### config.mk
export PLATFORM = asap7
export DESIGN_NAME = imem_loader
export DESIGN_NICKNAME = d
export VERILOG_FILES = /design/src/rtl/imem_loader.sv
export SDC_FILE = /design/constraint.sdc
export NUM_CORES = 1
export LEC_CHECK = 0
export ABC_AREA = 1
export BUFFER_PORTS_ARGS = -buffer_cell BUFx4_ASAP7_75t_R
export CAP_MARGIN = 30
export CORE_AREA = 1.2 1.2 12.8 11.9
export CORNER = TC
export CTS_CLUSTER_SIZE = 25
export DETAILED_ROUTE_END_ITERATION = 10
export DIE_AREA = 0 0 14 13.1
export PLACE_DENSITY = 0.76
export RECOVER_POWER = 100
export SYNTH_ARGS = -nofsm -noshare
export SYNTH_HDL_FRONTEND = slang
export SYNTH_SLANG_ARGS = --single-unit
### constraint.sdc
# times in ps, capacitances in fF
create_clock -name clk -period 270 [get_ports clk]
set_clock_uncertainty 10 [all_clocks]
set_input_delay 27 -clock clk [delete_from_list [all_inputs] [get_ports clk]]
set_output_delay 27 -clock clk [all_outputs]
set_load 2 [all_outputs]
### src/rtl/imem_loader.sv
// Byte-stream program loader for the MIPS core's instruction memory.
// Accepts a count/payload/checksum frame, writes big-endian words and releases the core when the checksum verifies.
module imem_loader #(
    parameter int DEPTH  = 64,
    parameter int ADDR_W = 6
) (
    input  logic              clk,
    input  logic              rst,
    input  logic              in_valid,
    input  logic [7:0]        in_data,
    output logic              in_ready,
    output logic              wr_en,
    output logic [ADDR_W-1:0] wr_addr,
    output logic [31:0]       wr_data,
    output logic              cpu_rst_n,
    output logic              done,
    output logic              err
);

    typedef enum logic [2:0] {
        S_IDLE,
        S_DATA,
        S_CHK,
        S_DONE,
        S_ERR
    } state_t;

    localparam logic [7:0] DEPTH_B = 8'(DEPTH);

    state_t              state_q;
    logic [ADDR_W-1:0]   last_idx_q;
    logic [ADDR_W-1:0]   word_idx_q;
    logic [1:0]          byte_idx_q;
    logic [23:0]         asm_q;
    logic [7:0]          xor_q;
    logic                wr_en_q;
    logic [ADDR_W-1:0]   wr_addr_q;
    logic [31:0]         wr_data_q;
    logic                cpu_rst_n_q;
    logic                done_q;
    logic                err_q;

    logic                take;
    logic                count_ok_d;
    logic [31:0]         word_d;
    logic [7:0]          xor_d;
    logic                last_word_d;

    // Held low during reset so nothing is accepted on the reset edge itself.
    always_comb begin
        in_ready = 1'b0;
        if (!rst) begin
            in_ready = (state_q == S_IDLE) || (state_q == S_DATA) || (state_q == S_CHK);
        end
    end

    always_comb begin
        take        = in_valid & in_ready;
        count_ok_d  = (in_data != 8'd0) && (in_data <= DEPTH_B);
        word_d      = {asm_q, in_data};
        xor_d       = xor_q ^ in_data;
        last_word_d = (word_idx_q == last_idx_q);
    end

    always_ff @(posedge clk) begin
        if (rst) begin
            state_q     <= S_IDLE;
            last_idx_q  <= '0;
            word_idx_q  <= '0;
            byte_idx_q  <= '0;
            asm_q       <= '0;
            xor_q       <= '0;
            wr_en_q     <= 1'b0;
            wr_addr_q   <= '0;
            wr_data_q   <= '0;
            cpu_rst_n_q <= 1'b0;
            done_q      <= 1'b0;
            err_q       <= 1'b0;
        end else begin
            wr_en_q <= 1'b0;
            case (state_q)
                S_IDLE: begin
                    if (take) begin
                        if (count_ok_d) begin
                            // Count is 1..DEPTH, so count-1 always fits the address width.
                            last_idx_q <= ADDR_W'(in_data - 8'd1);
                            word_idx_q <= '0;
                            byte_idx_q <= '0;
                            xor_q      <= '0;
                            state_q    <= S_DATA;
                        end else begin
                            err_q   <= 1'b1;
                            state_q <= S_ERR;
                        end
                    end
                end
                S_DATA: begin
                    if (take) begin
                        asm_q      <= word_d[23:0];
                        xor_q      <= xor_d;
                        byte_idx_q <= byte_idx_q + 2'd1;
                        if (byte_idx_q == 2'd3) begin
                            wr_en_q    <= 1'b1;
                            wr_addr_q  <= word_idx_q;
                            wr_data_q  <= word_d;
                            if (last_word_d) begin
                                state_q <= S_CHK;
                            end else begin
                                word_idx_q <= word_idx_q + 1'b1;
                            end
                        end
                    end
                end
                S_CHK: begin
                    if (take) begin
                        if (in_data == xor_q) begin
                            done_q      <= 1'b1;
                            cpu_rst_n_q <= 1'b1;
                            state_q     <= S_DONE;
                        end else begin
                            err_q   <= 1'b1;
                            state_q <= S_ERR;
                        end
                    end
                end
                S_DONE: begin
                    state_q <= S_DONE;
                end
                S_ERR: begin
                    state_q <= S_ERR;
                end
                default: begin
                    state_q <= S_IDLE;
                end
            endcase
        end
    end

    assign wr_en     = wr_en_q;
    assign wr_addr   = wr_addr_q;
    assign wr_data   = wr_data_q;
    assign cpu_rst_n = cpu_rst_n_q;
    assign done      = done_q;
    assign err       = err_q;

endmodule

==> key figures, run 1 <==
Place
  • RD Place Congestion: approximately 0.53
  • Placed insts: a little under 600
  • Port buffer count: 53
  • HPWL after detailed placement: between 800 and 900 um

Power and ir drop
  • Static leakage: around 71 nW
  • P_int: 597 uW
  • Pwr dens: roughly 11000 nW/um^2
  • Peak supply drop: 3600 uV
  • Net Sw Power: about 210 uW
  • Part of the power in registers: 51.4%
  • Clock power share: between 30 and 40%
  • Total power: 807 uW
  • Net Sw Frac: 26.1%
  • Comb pwr share: ~15%

Worst setup path
  • Crit-path slowest cell: DFFHQNx1
  • Crit-path leading delay family: buffers and inverters
  • CP arrival: roughly 300 ps
  • Crit path cell chain: INVx2 > BUFx3 > NAND2x2 > NOR2x2 > INVx3 > AOI21x1 > BUFx6f > OAI21x1 > AOI21x1
  • Critical Path Source Type: register
  • Crit path max fanout: 6
  • Endpoint class of the critical path: register
  • CP peak stage delay: around 63 ps
  • Crit Path Category: register to register
  • Crit path buf inv count: 4
  • Most frequent cell on the critical path: AOI21x1
  • CP required: between 300 and 400 ps

CTS
  • Post-cts hold buffer count: 0
  • Clk sinks: 90
  • Clock Latency Late Sink: about 65 ps
  • Clk buf depth: 2
  • CTS tree: done
  • Num CTS Buffers: 9
  • # H-tree levels: 3
  • Root Driver: BUFx4
  • Clock slew at reported path FFs: between 20 and 30 ps

Global route
  • Tot GR Track Use: roughly 7.8%
  • First-pass GRT wire length: between 1500 and 2000 um
  • Vias in the first global route: 3955
  • Largest net degree at the start of global routing: between 50 and 60
  • Grt ovf: 0

Synthesis
  • Synth Net Count: roughly 470
  • Synthesized area per cell: 0.138 sq um
  • Register area share after synthesis: approximately two fifths
  • Seq cells post-synth: 90
  • Synth Cell Area: about 63 sq um
  • Netlist cell types: 31
  • Ys async rst share: 0%
  • Most common flop cell mapped by yosys: DFFHQNx1
  • Yosys warns: 1
  • Mapped Cells: 455

Floorplan
  • Rows: 39
  • I/O pin count: 54
  • Die Ht: about 13 um
  • Die width: around 14 um
  • Total die area: approximately 180 sq um
  • Initial core utilization: about half
  • Core box area: about 120 sq um

Timing
  • Slew headroom: 37.9%
  • Least-Margin Pin Slew: 199 ps
  • Hold Fails Final Rpt: 0
  • FMAX: ~3800 MHz
  • Fin. max-slew vios: 0
  • WHS: 10.4 ps
  • Tmin final: 261 ps
  • Final setup violation count: 0
  • Fin crit share: around 97%
  • RSZ-0062 raised after global routing: no

Worst hold path
  • Hold crit path type: input port to register

Route
  • Wire length per cell after detailed routing: approximately 1.8 um
  • WL final: between 1000 and 1500 um
  • Remaining DRCs: 0
  • DR iter-0 viols: between 50 and 60
  • DR vias/cell: between 6 and 7
  • First-pass iteration count of the detailed router: 3
  • Vias: around 4000
  • Post-route antenna net violation count: 0

Cells and area
  • Fill cells: 636
  • Synthesis-to-layout area growth: 17.4%
  • Non-Filler Instances: 610
  • Fraction of layout cells with a size suffix above 1: around a third
  • Ant. Diodes: 0
  • Final #Nets: between 500 and 600

Run status
  • Outcome: completed

Flow run
  • Max_cap viols: 0
[cell families (layout without fill, tap and decap cells)]
group | Yosys count | in the layout | synth area share, %
XOR/XNOR | 22 | 22 | 5.63
AO/OA/AOI/OAI | 142 | 142 | 27.7
AND/OR/NAND/NOR | 104 | 104 | 16.1
buffers and inverters | 97 | 174 | 8.68
flip-flops | 90 | 90 | 41.9
[metal layers]
layer / global-route usage [%] / wire, um / up-vias
M2: 17.9 / 454 / 2152
M5: 2.02 / 29 / 0
M6: 0 / 0 / 0
M4: 2.77 / 95 / 31
M7: 0 / 0 / -
M1: - / - / 1634
M3: 15.4 / 523 / 177
[worst min-delay path: stages]
cell and delay [ps]:
BUFx4 24, INVx1 13, AO21x1 27, AOI21x1 10
[state kept, by name, indices dropped and copies added (netlist names)]
name,count
wr_addr,6
word_idx_q,6
wr_en,1
last_idx_q,6
done,1
xor_q,8
wr_data,32
state_q,3
asm_q,24
err,1
byte_idx_q,2
[metrics by stage]
step                setup WS (ps)  setup TNS [ps]  utilization (%)  instance area (sq um)
global route                0.109               0             60.5                   73.6
global placement             3.45               0             58.4                   71.0
detailed placement         -0.607           -2.82             58.4                   71.0
finish                       9.30               0             60.5                   73.6
CTS                          6.98               0             60.4                   73.5
floorplan                   -6.76           -44.9                -                   62.9
[placed cells by master (no fill, tap or decap), types with 4 or more instances in the layout]
master,Yosys,final
AND2x2,8,8
AND3x1,15,15
AO21x1,26,26
AOI211x1,11,11
AOI21x1,38,38
AOI221x1,11,11
AOI22x1,11,11
BUFx2,17,6
BUFx3,5,24
BUFx4,0,62
BUFx6f,3,4
DFFHQNx1,90,90
INVx1,66,66
INVx3,0,5
NAND2x1,20,18
NAND2x2,2,4
NAND3x1,8,8
NOR2x1,41,40
NOR2x2,3,4
OA21x2,26,26
OAI21x1,18,18
XNOR2x2,5,5
XOR2x2,17,17
[path summary, 6_finish.rpt]
kind	slack [ps]	cells after the start	from	to
setup / recovery	9	9	state_q[0]	word_idx_q[2]
hold / removal	10	4	in_data[7]	asm_q[7]
setup reg to reg	9	9	state_q[0]	word_idx_q[2]
hold reg to reg	41	1	asm_q[21]	wr_data[29]
[power groups by stage]
stage | Sequential, mW | Clock, mW | Combinational (mW)
4_1_cts | 0.415 | 0.277 | 0.120
5_1_grt | 0.415 | 0.287 | 0.127
2_1_floorplan | 0.432 | 0 | 0.0916
3_3_place_gp | 0.432 | 0 | 0.115
6_report | 0.415 | 0.272 | 0.121
3_5_place_dp | 0.432 | 0 | 0.116
[synthesized netlist by cell type (11+ instances only)]
library cell / number / area share [%]
DFFHQNx1: 90 / 42
INVx1: 66 / 4.6
NAND2x1: 20 / 2.8
AOI21x1: 38 / 7.1
AOI221x1: 11 / 3.6
BUFx2: 17 / 2.0
OAI21x1: 18 / 3.4
AND3x1: 15 / 2.1
AO21x1: 26 / 3.6
AOI211x1: 11 / 3.1
XOR2x2: 17 / 4.4
NOR2x1: 41 / 5.7
AOI22x1: 11 / 2.6
OA21x2: 26 / 4.2
[layout make-up]
cell class	instances	area (sq um)	share of cell area [%]
inverter	71	3.25	4.42
sequential	90	26.2	35.7
tap	78	2.27	3.09
timing repair buffer	87	8.57	11.6
clock inverter	2	0.146	0.198
multi-input combinational	268	31.2	42.3
clock buffer	14	1.95	2.65
[what timing repair did]
action | in CTS | in global routing
hold endpoints to repair | 0 | 0
endpoints found under the setup margin | 18 | 19
resized for setup | 0 | 4
setup buffers | 5 | 1
(Power assumes the default switching activity.)
==> run 2: changes to the inputs <==
==> config.mk (replaced) <==
export PLATFORM = asap7
export DESIGN_NAME = imem_loader
export DESIGN_NICKNAME = d
export VERILOG_FILES = /design/src/rtl/imem_loader.sv
export SDC_FILE = /design/constraint.sdc
export NUM_CORES = 1
export LEC_CHECK = 0
export BUFFER_PORTS_ARGS = -buffer_cell BUFx4_ASAP7_75t_R
export CAP_MARGIN = 30
export CORE_AREA = 1.2 1.2 12.7 11.8
export CORNER = TC
export CTS_CLUSTER_SIZE = 25
export DETAILED_ROUTE_END_ITERATION = 10
export DIE_AREA = 0 0 13.9 13
export PLACE_DENSITY = 0.77
export RECOVER_POWER = 100
export SYNTH_ARGS = -nofsm -noshare
export SYNTH_HDL_FRONTEND = slang
export SYNTH_SLANG_ARGS = --single-unit
==> run 2 against run 1 <==
Effect of this change:
- the flow now finishes with violations (negative setup slack)
- global-route usage is 0.14 points higher
- largest cell class unchanged
- critical path type unchanged
- count of clock-buffer cells in the layout down 1
- sequential share of layout area decreased by 0.48 points
- sequential power hardly changed
- combinational power rose by 9.9%
- register-to-register slack lost 16 ps
- via count increased by 12%
==> key figures, run 2 <==
Run status
  • Outcome: finished, violations left
  • Failing checks: negative setup slack

Floorplan
  • Total die area: roughly 180 sq um
  • Die width: around 14 um
  • Rows: 38
  • Core box area: 117 sq um
  • Initial core utilization: between 50 and 60%
  • Die Ht: approximately 13 um
  • I/O pin count: 54

Worst setup path
  • Crit-path leading delay family: simple AND/OR/NAND/NOR gates
  • RR Startpoint: state_q[1]
  • CP arrival: approximately 330 ps
  • Crit Path Category: register to register
  • Endpoint class of the critical path: register
  • CP startpoint: state_q[1]
  • CP peak stage delay: 67 ps
  • Crit path max fanout: 32
  • Critical Path Source Type: register
  • Crit path buf inv count: 2
  • Crit-path slowest cell: OR5x2
  • CP required: 319 ps
  • Crit path cell chain: INVx1 > OR5x2 > BUFx10 > OR3x1 > OA211x2

Synthesis
  • Synth Cell Area: a little over 60 sq um
  • Synth area leader: DFFHQNx1
  • Ys async rst share: 0%
  • Synth Net Count: roughly 480
  • Commonest cells post-synth: 90 x DFFHQNx1, 72 x INVx1, 67 x OA211x2, 40 x NAND2x1, 31 x BUFx2
  • Most common flop cell mapped by yosys: DFFHQNx1
  • Mapped Cells: between 400 and 500
  • Most frequent cell after synthesis: DFFHQNx1
  • Register area share after synthesis: 42.4%
  • Synth top area share: a little over two fifths
  • Seq cells post-synth: 90
  • Synthesized area per cell: around 0.13 sq um
  • Netlist cell types: 35
  • Yosys warns: 1
  • Ranking of synthesized cells by area: DFFHQNx1 42%, OA211x2 13%, NAND2x1 5.7%, INVx1 5.1%, XNOR2x2 4.4%

Place
  • Placed insts: 605
  • HPWL after detailed placement: between 800 and 900 um
  • RD Place Congestion: between 0.5 and 0.6
  • Port buffer count: between 50 and 60

Timing
  • Slew headroom: 49.6%
  • Final setup violation count: 27
  • Hold Fails Final Rpt: 0
  • Least-Margin Pin Slew: 161 ps
  • FMAX: 3610 MHz
  • RSZ-0062 raised after global routing: yes
  • WHS: ~5.0 ps
  • Fin. max-slew vios: 0
  • Tmin final: about 280 ps
  • Final setup margin: -6.73 ps
  • Fin crit share: 102%

Route
  • Vias: approximately 4500
  • Post-route antenna net violation count: 0
  • Wire length per cell after detailed routing: 1.84 um
  • WL final: around 1200 um
  • Remaining DRCs: 0
  • DR vias/cell: about 7.1
  • DR iter-0 viols: between 60 and 70
  • First-pass iteration count of the detailed router: 4

Power and ir drop
  • Peak supply drop: around 3800 uV
  • Pwr dens: approximately 11000 nW/um^2
  • Static leakage: around 80 nW
  • Total power: approximately 810 uW

Cells and area
  • Ant. Diodes: 0
  • Reg area: about 26 sq um
  • Number of flip-flops in the largest register: 32
  • Final #Nets: between 500 and 600
  • Area of the multi-input gates: slightly below 30 sq um
  • Final core occ: between 60% and 70%
  • Synthesis-to-layout area growth: 20.6%
  • Commonest non-fill, non-tap cell in the layout: DFFHQNx1
  • Most frequent cells in the layout: 90 x DFFHQNx1, 70 x INVx1, 67 x OA211x2
  • Non-Filler Instances: 636
  • Fraction of layout cells with a size suffix above 1: 43.6%
  • Fill cells: around 590

CTS
  • Clk sinks: 90
  • # H-tree levels: 3
  • Clk buf depth: 2
  • Clock slew at reported path FFs: 26 ps
  • Num CTS Buffers: 9
  • CTS tree: done
  • Root Driver: BUFx4
  • Clock Latency Late Sink: 66 ps

Global route
  • Grt ovf: 0
  • First-pass GRT wire length: about 1900 um
  • Vias in the first global route: 3971
  • Tot GR Track Use: 7.93%
  • Largest net degree at the start of global routing: 73

Flow run
  • Max_cap viols: 0

Worst hold path
  • HP Start: in_data[7]
  • Hold crit path type: input port to register
[run 2: cell types whose count changed after synthesis, moves of 12 or more]
cell / previous run / this run
XOR2x2: 17 / 1
XNOR2x2: 5 / 17
AOI21x1: 38 / 8
NOR2x1: 41 / 18
NAND2x1: 20 / 40
AO32x1: 0 / 13
BUFx2: 17 / 31
OR3x1: 2 / 27
OA21x2: 26 / 3
OA211x2: 1 / 67
[run 2: power by group]
| group | switching [mW] | internal, mW |
|---|---|---|
| clock network | 0.132 | 0.124 |
| logic | 0.0686 | 0.0640 |
| registers | 0.00684 | 0.409 |
[run 2: final cells by class]
class / count / share of cell area [%]
timing repair buffer: 113 / 15.4
multi-input combinational: 269 / 39.6
tap: 76 / 2.97
clock buffer: 13 / 2.29
sequential: 90 / 35.2
clock inverter: 3 / 0.293
inverter: 72 / 4.26
[run 2: path summary, 6_finish.rpt]
| check | end | slack (ps) | cells past startpoint |
|---|---|---|---|
| hold reg to reg | done | 43 | 1 |
| hold / removal | xor_q[7] | 5 | 3 |
| setup / recovery | wr_data[8] | -7 | 5 |
| setup reg to reg | wr_data[8] | -7 | 5 |
[run 2: cell families (layout without fill, tap and decap cells)]
family / Yosys count / after routing / synth area share, %
AOI/OAI and AO/OA: 128 / 128 / 24.8
and+or+nand+nor: 122 / 123 / 18.0
buffers and inverters: 110 / 201 / 10.1
DFF: 90 / 90 / 42.4
xor gates and xnor gates: 18 / 18 / 4.67
[run 2: through the flow]
step | setup TNS [ps] | worst slack [ps] | cell area [sq um]
2_1_floorplan | -74.3 | -3.85 | 62.3
3_3_place_gp | -94.9 | -9.39 | 70.9
3_5_place_dp | -142 | -12.7 | 70.9
4_1_cts | -5.56 | -4.79 | 73.5
5_1_grt | -251 | -11.9 | 74.6
6_report | -86.1 | -6.73 | 74.6
[run 2: what timing repair did]
action / 4_1_cts / 5_1_grt
endpoints found under the hold margin: 6 / 1
pin swaps: 2 / 3
hold buffers: 4 / 1
cloned: 0 / 3
setup buffers: 2 / 5
resized for setup: 3 / 6
setup endpoints to repair: 29 / 41
[run 2: tightest hold or removal path, delay by kind of cell]
family	cells	cell delay (ps)
compound gates	1	24
buf+inv	2	43
[run 2: routing by layer]
layer	vias to the layer above	wire (um)	global-route usage, %	share of wire (%)
M7	-	0	0	0
M6	0	0	0	0
M5	0	18	1.50	1.5
M4	31	110	3.65	9.4
M3	248	567	15.5	48
M2	2426	477	18.0	41
M1	1783	-	-	-
==> run 3: changes to the inputs <==
--- a/config.mk
+++ b/config.mk
@@ -6,7 +6,7 @@
 export NUM_CORES = 1
 export LEC_CHECK = 0
 export BUFFER_PORTS_ARGS = -buffer_cell BUFx4_ASAP7_75t_R
-export CAP_MARGIN = 30
+export CAP_MARGIN = 5
 export CORE_AREA = 1.2 1.2 12.7 11.8
 export CORNER = TC
 export CTS_CLUSTER_SIZE = 25
@@ -14,6 +14,8 @@
 export DIE_AREA = 0 0 13.9 13
 export PLACE_DENSITY = 0.77
 export RECOVER_POWER = 100
+export REMOVE_ABC_BUFFERS = 1
+export SKIP_CTS_REPAIR_TIMING = 1
 export SYNTH_ARGS = -nofsm -noshare
 export SYNTH_HDL_FRONTEND = slang
 export SYNTH_SLANG_ARGS = --single-unit
==> run 3 against run 2 <==
Effect of this change:
- the flow finishes with violations (negative hold slack, negative setup slack)
- cell count up 0.47%
- sequential power about the same
- clock power up 11%
- core utilization up 0.94 points
- power up 3.7%
==> key figures, run 3 (synthesized netlist as in run 2, its figures left out) <==
Run status
  • Outcome: finished, violations left
  • Failing checks: negative hold slack, negative setup slack

CTS
  • # H-tree levels: 3
  • Clk buf depth: 2
  • Clock Latency Late Sink: 68 ps
  • Clock slew at reported path FFs: roughly 28 ps
  • Clk sinks: 90
  • Num CTS Buffers: 9
  • Root Driver: BUFx4
  • CTS tree: done

Cells and area
  • Most frequent cells in the layout: 90 x DFFHQNx1, 71 x INVx1, 67 x OA211x2
  • Fraction of layout cells with a size suffix above 1: a little over two fifths
  • Commonest non-fill, non-tap cell in the layout: DFFHQNx1
  • Non-Filler Instances: roughly 640
  • Number of flip-flops in the largest register: 32
  • Synthesis-to-layout area growth: 22.4%
  • Ant. Diodes: 0
  • Final #Nets: between 500 and 600
  • Final core occ: 64.5%

Global route
  • Vias in the first global route: between 4000 and 5000
  • Tot GR Track Use: around 8.1%
  • Grt ovf: 0
  • Largest net degree at the start of global routing: 74
  • First-pass GRT wire length: 1900 um

Flow run
  • Max_cap viols: 0

Worst setup path
  • CP required: ~320 ps
  • Endpoint class of the critical path: register
  • Crit Path Category: register to register
  • Crit-path slowest cell: DFFHQNx1
  • Crit path cell chain: INVx1 > OR5x1 > BUFx6f > NOR2x2 > BUFx12f > NAND2x1 > OA211x2
  • R2r setup slk: -12 ps
  • CP arrival: ~330 ps
  • Worst reg2reg endpoint: wr_data[14]
  • RR Startpoint: state_q[1]
  • Crit path max fanout: 25
  • Critical Path Source Type: register
  • R2r worst-path depth: 7
  • CP peak stage delay: slightly below 70 ps

Timing
  • Hold Fails Final Rpt: 1
  • Final setup violation count: 39
  • Fin crit share: 104%
  • Final setup margin: -11.5 ps
  • Tmin final: about 280 ps
  • WHS: -12.3 ps
  • RSZ-0062 raised after global routing: yes
  • Slew headroom: between 60% and 70%
  • Fin. max-slew vios: 0
  • Least-Margin Pin Slew: 127 ps
  • FMAX: ~3600 MHz

Route
  • Vias: around 4400
  • First-pass iteration count of the detailed router: 4
  • WL final: around 1200 um
  • DR vias/cell: 6.86
  • Post-route antenna net violation count: 0
  • Remaining DRCs: 0
  • Wire length per cell after detailed routing: 1.84 um
  • DR iter-0 viols: about 130

Power and ir drop
  • Peak supply drop: approximately 4600 uV
  • Net Sw Frac: between 20% and 30%
  • P_int: slightly above 600 uW
  • Pwr dens: ~11000 nW/um^2
  • Net Sw Power: between 200 and 250 uW
  • Part of the power in registers: between 40% and 50%
  • Comb pwr share: about 16%
  • Static leakage: about 80 nW
  • Clock power share: 34.2%

Worst hold path
  • HP Start: rst
  • Hold endpoint: done
  • WHS Path Cells: 3
  • Hold crit path type: input port to register

Place
  • Port buffer count: 53
  • RD Place Congestion: between 0.5 and 0.6
  • DP Worst Slack: -23.4 ps
  • HPWL after detailed placement: about 830 um
  • Placed insts: 609

Floorplan
  • I/O pin count: 54
  • Die Ht: ~13 um
  • Initial core utilization: 52.7%
  • Rows: 38
  • Total die area: between 150 and 200 sq um
  • Core box area: roughly 120 sq um
  • Die width: around 14 um
==> run 3: final cells by class <==
type	instances	area, sq um
fill	580	41.7
multi-input combinational	268	29.6
sequential	90	26.2
timing repair buffer	117	11.9
inverter	72	3.16
tap	76	2.22
clock buffer	12	1.76
clock inverter	4	0.846
==> run 3: how the worst max path moves through the flow <==
stage                     startpoint       endpoint
after floorplan           state_q[2]    wr_data[11]
after global placement    in_data[4]  last_idx_q[1]
after detailed placement  in_data[3]  last_idx_q[2]
after CTS                 state_q[0]       xor_q[0]
after global routing      state_q[1]    wr_data[23]
final                     state_q[1]    wr_data[14]
==> run 3: power groups by stage <==
stage	combinational (mW)	clock (mW)	sequential, mW
finish	0.134	0.285	0.416
detailed placement	0.125	0	0.434
global route	0.141	0.299	0.416
floorplan	0.0763	0	0.436
CTS	0.126	0.289	0.416
global placement	0.124	0	0.434
==> run 3: worst max-delay path, delay by kind of cell, from the launching register on <==
kind	cells	cell delay, ps
buffers and inverters	3	71
DFF	1	68
and+or+nand+nor	3	83
AOI/OAI and AO/OA	1	35
==> run 3: per-stage QoR <==
stage	area (sq um)	power (mW)	TNS, ps
CTS	74.2	0.831	-278
detailed placement	71.6	0.559	-344
finish	75.7	0.835	-216
global placement	71.6	0.558	-183
global route	75.7	0.856	-469
floorplan	58.8	0.513	-15564
==> run 3: layer usage <==
metal / GRT usage (%) / up-vias / wire [um]
M1: - / 1788 / -
M2: 18.5 / 2318 / 462
M3: 15.5 / 244 / 556
M4: 3.10 / 32 / 127
M5: 2.34 / 0 / 27
M6: 0 / 0 / 0
M7: 0 / - / 0
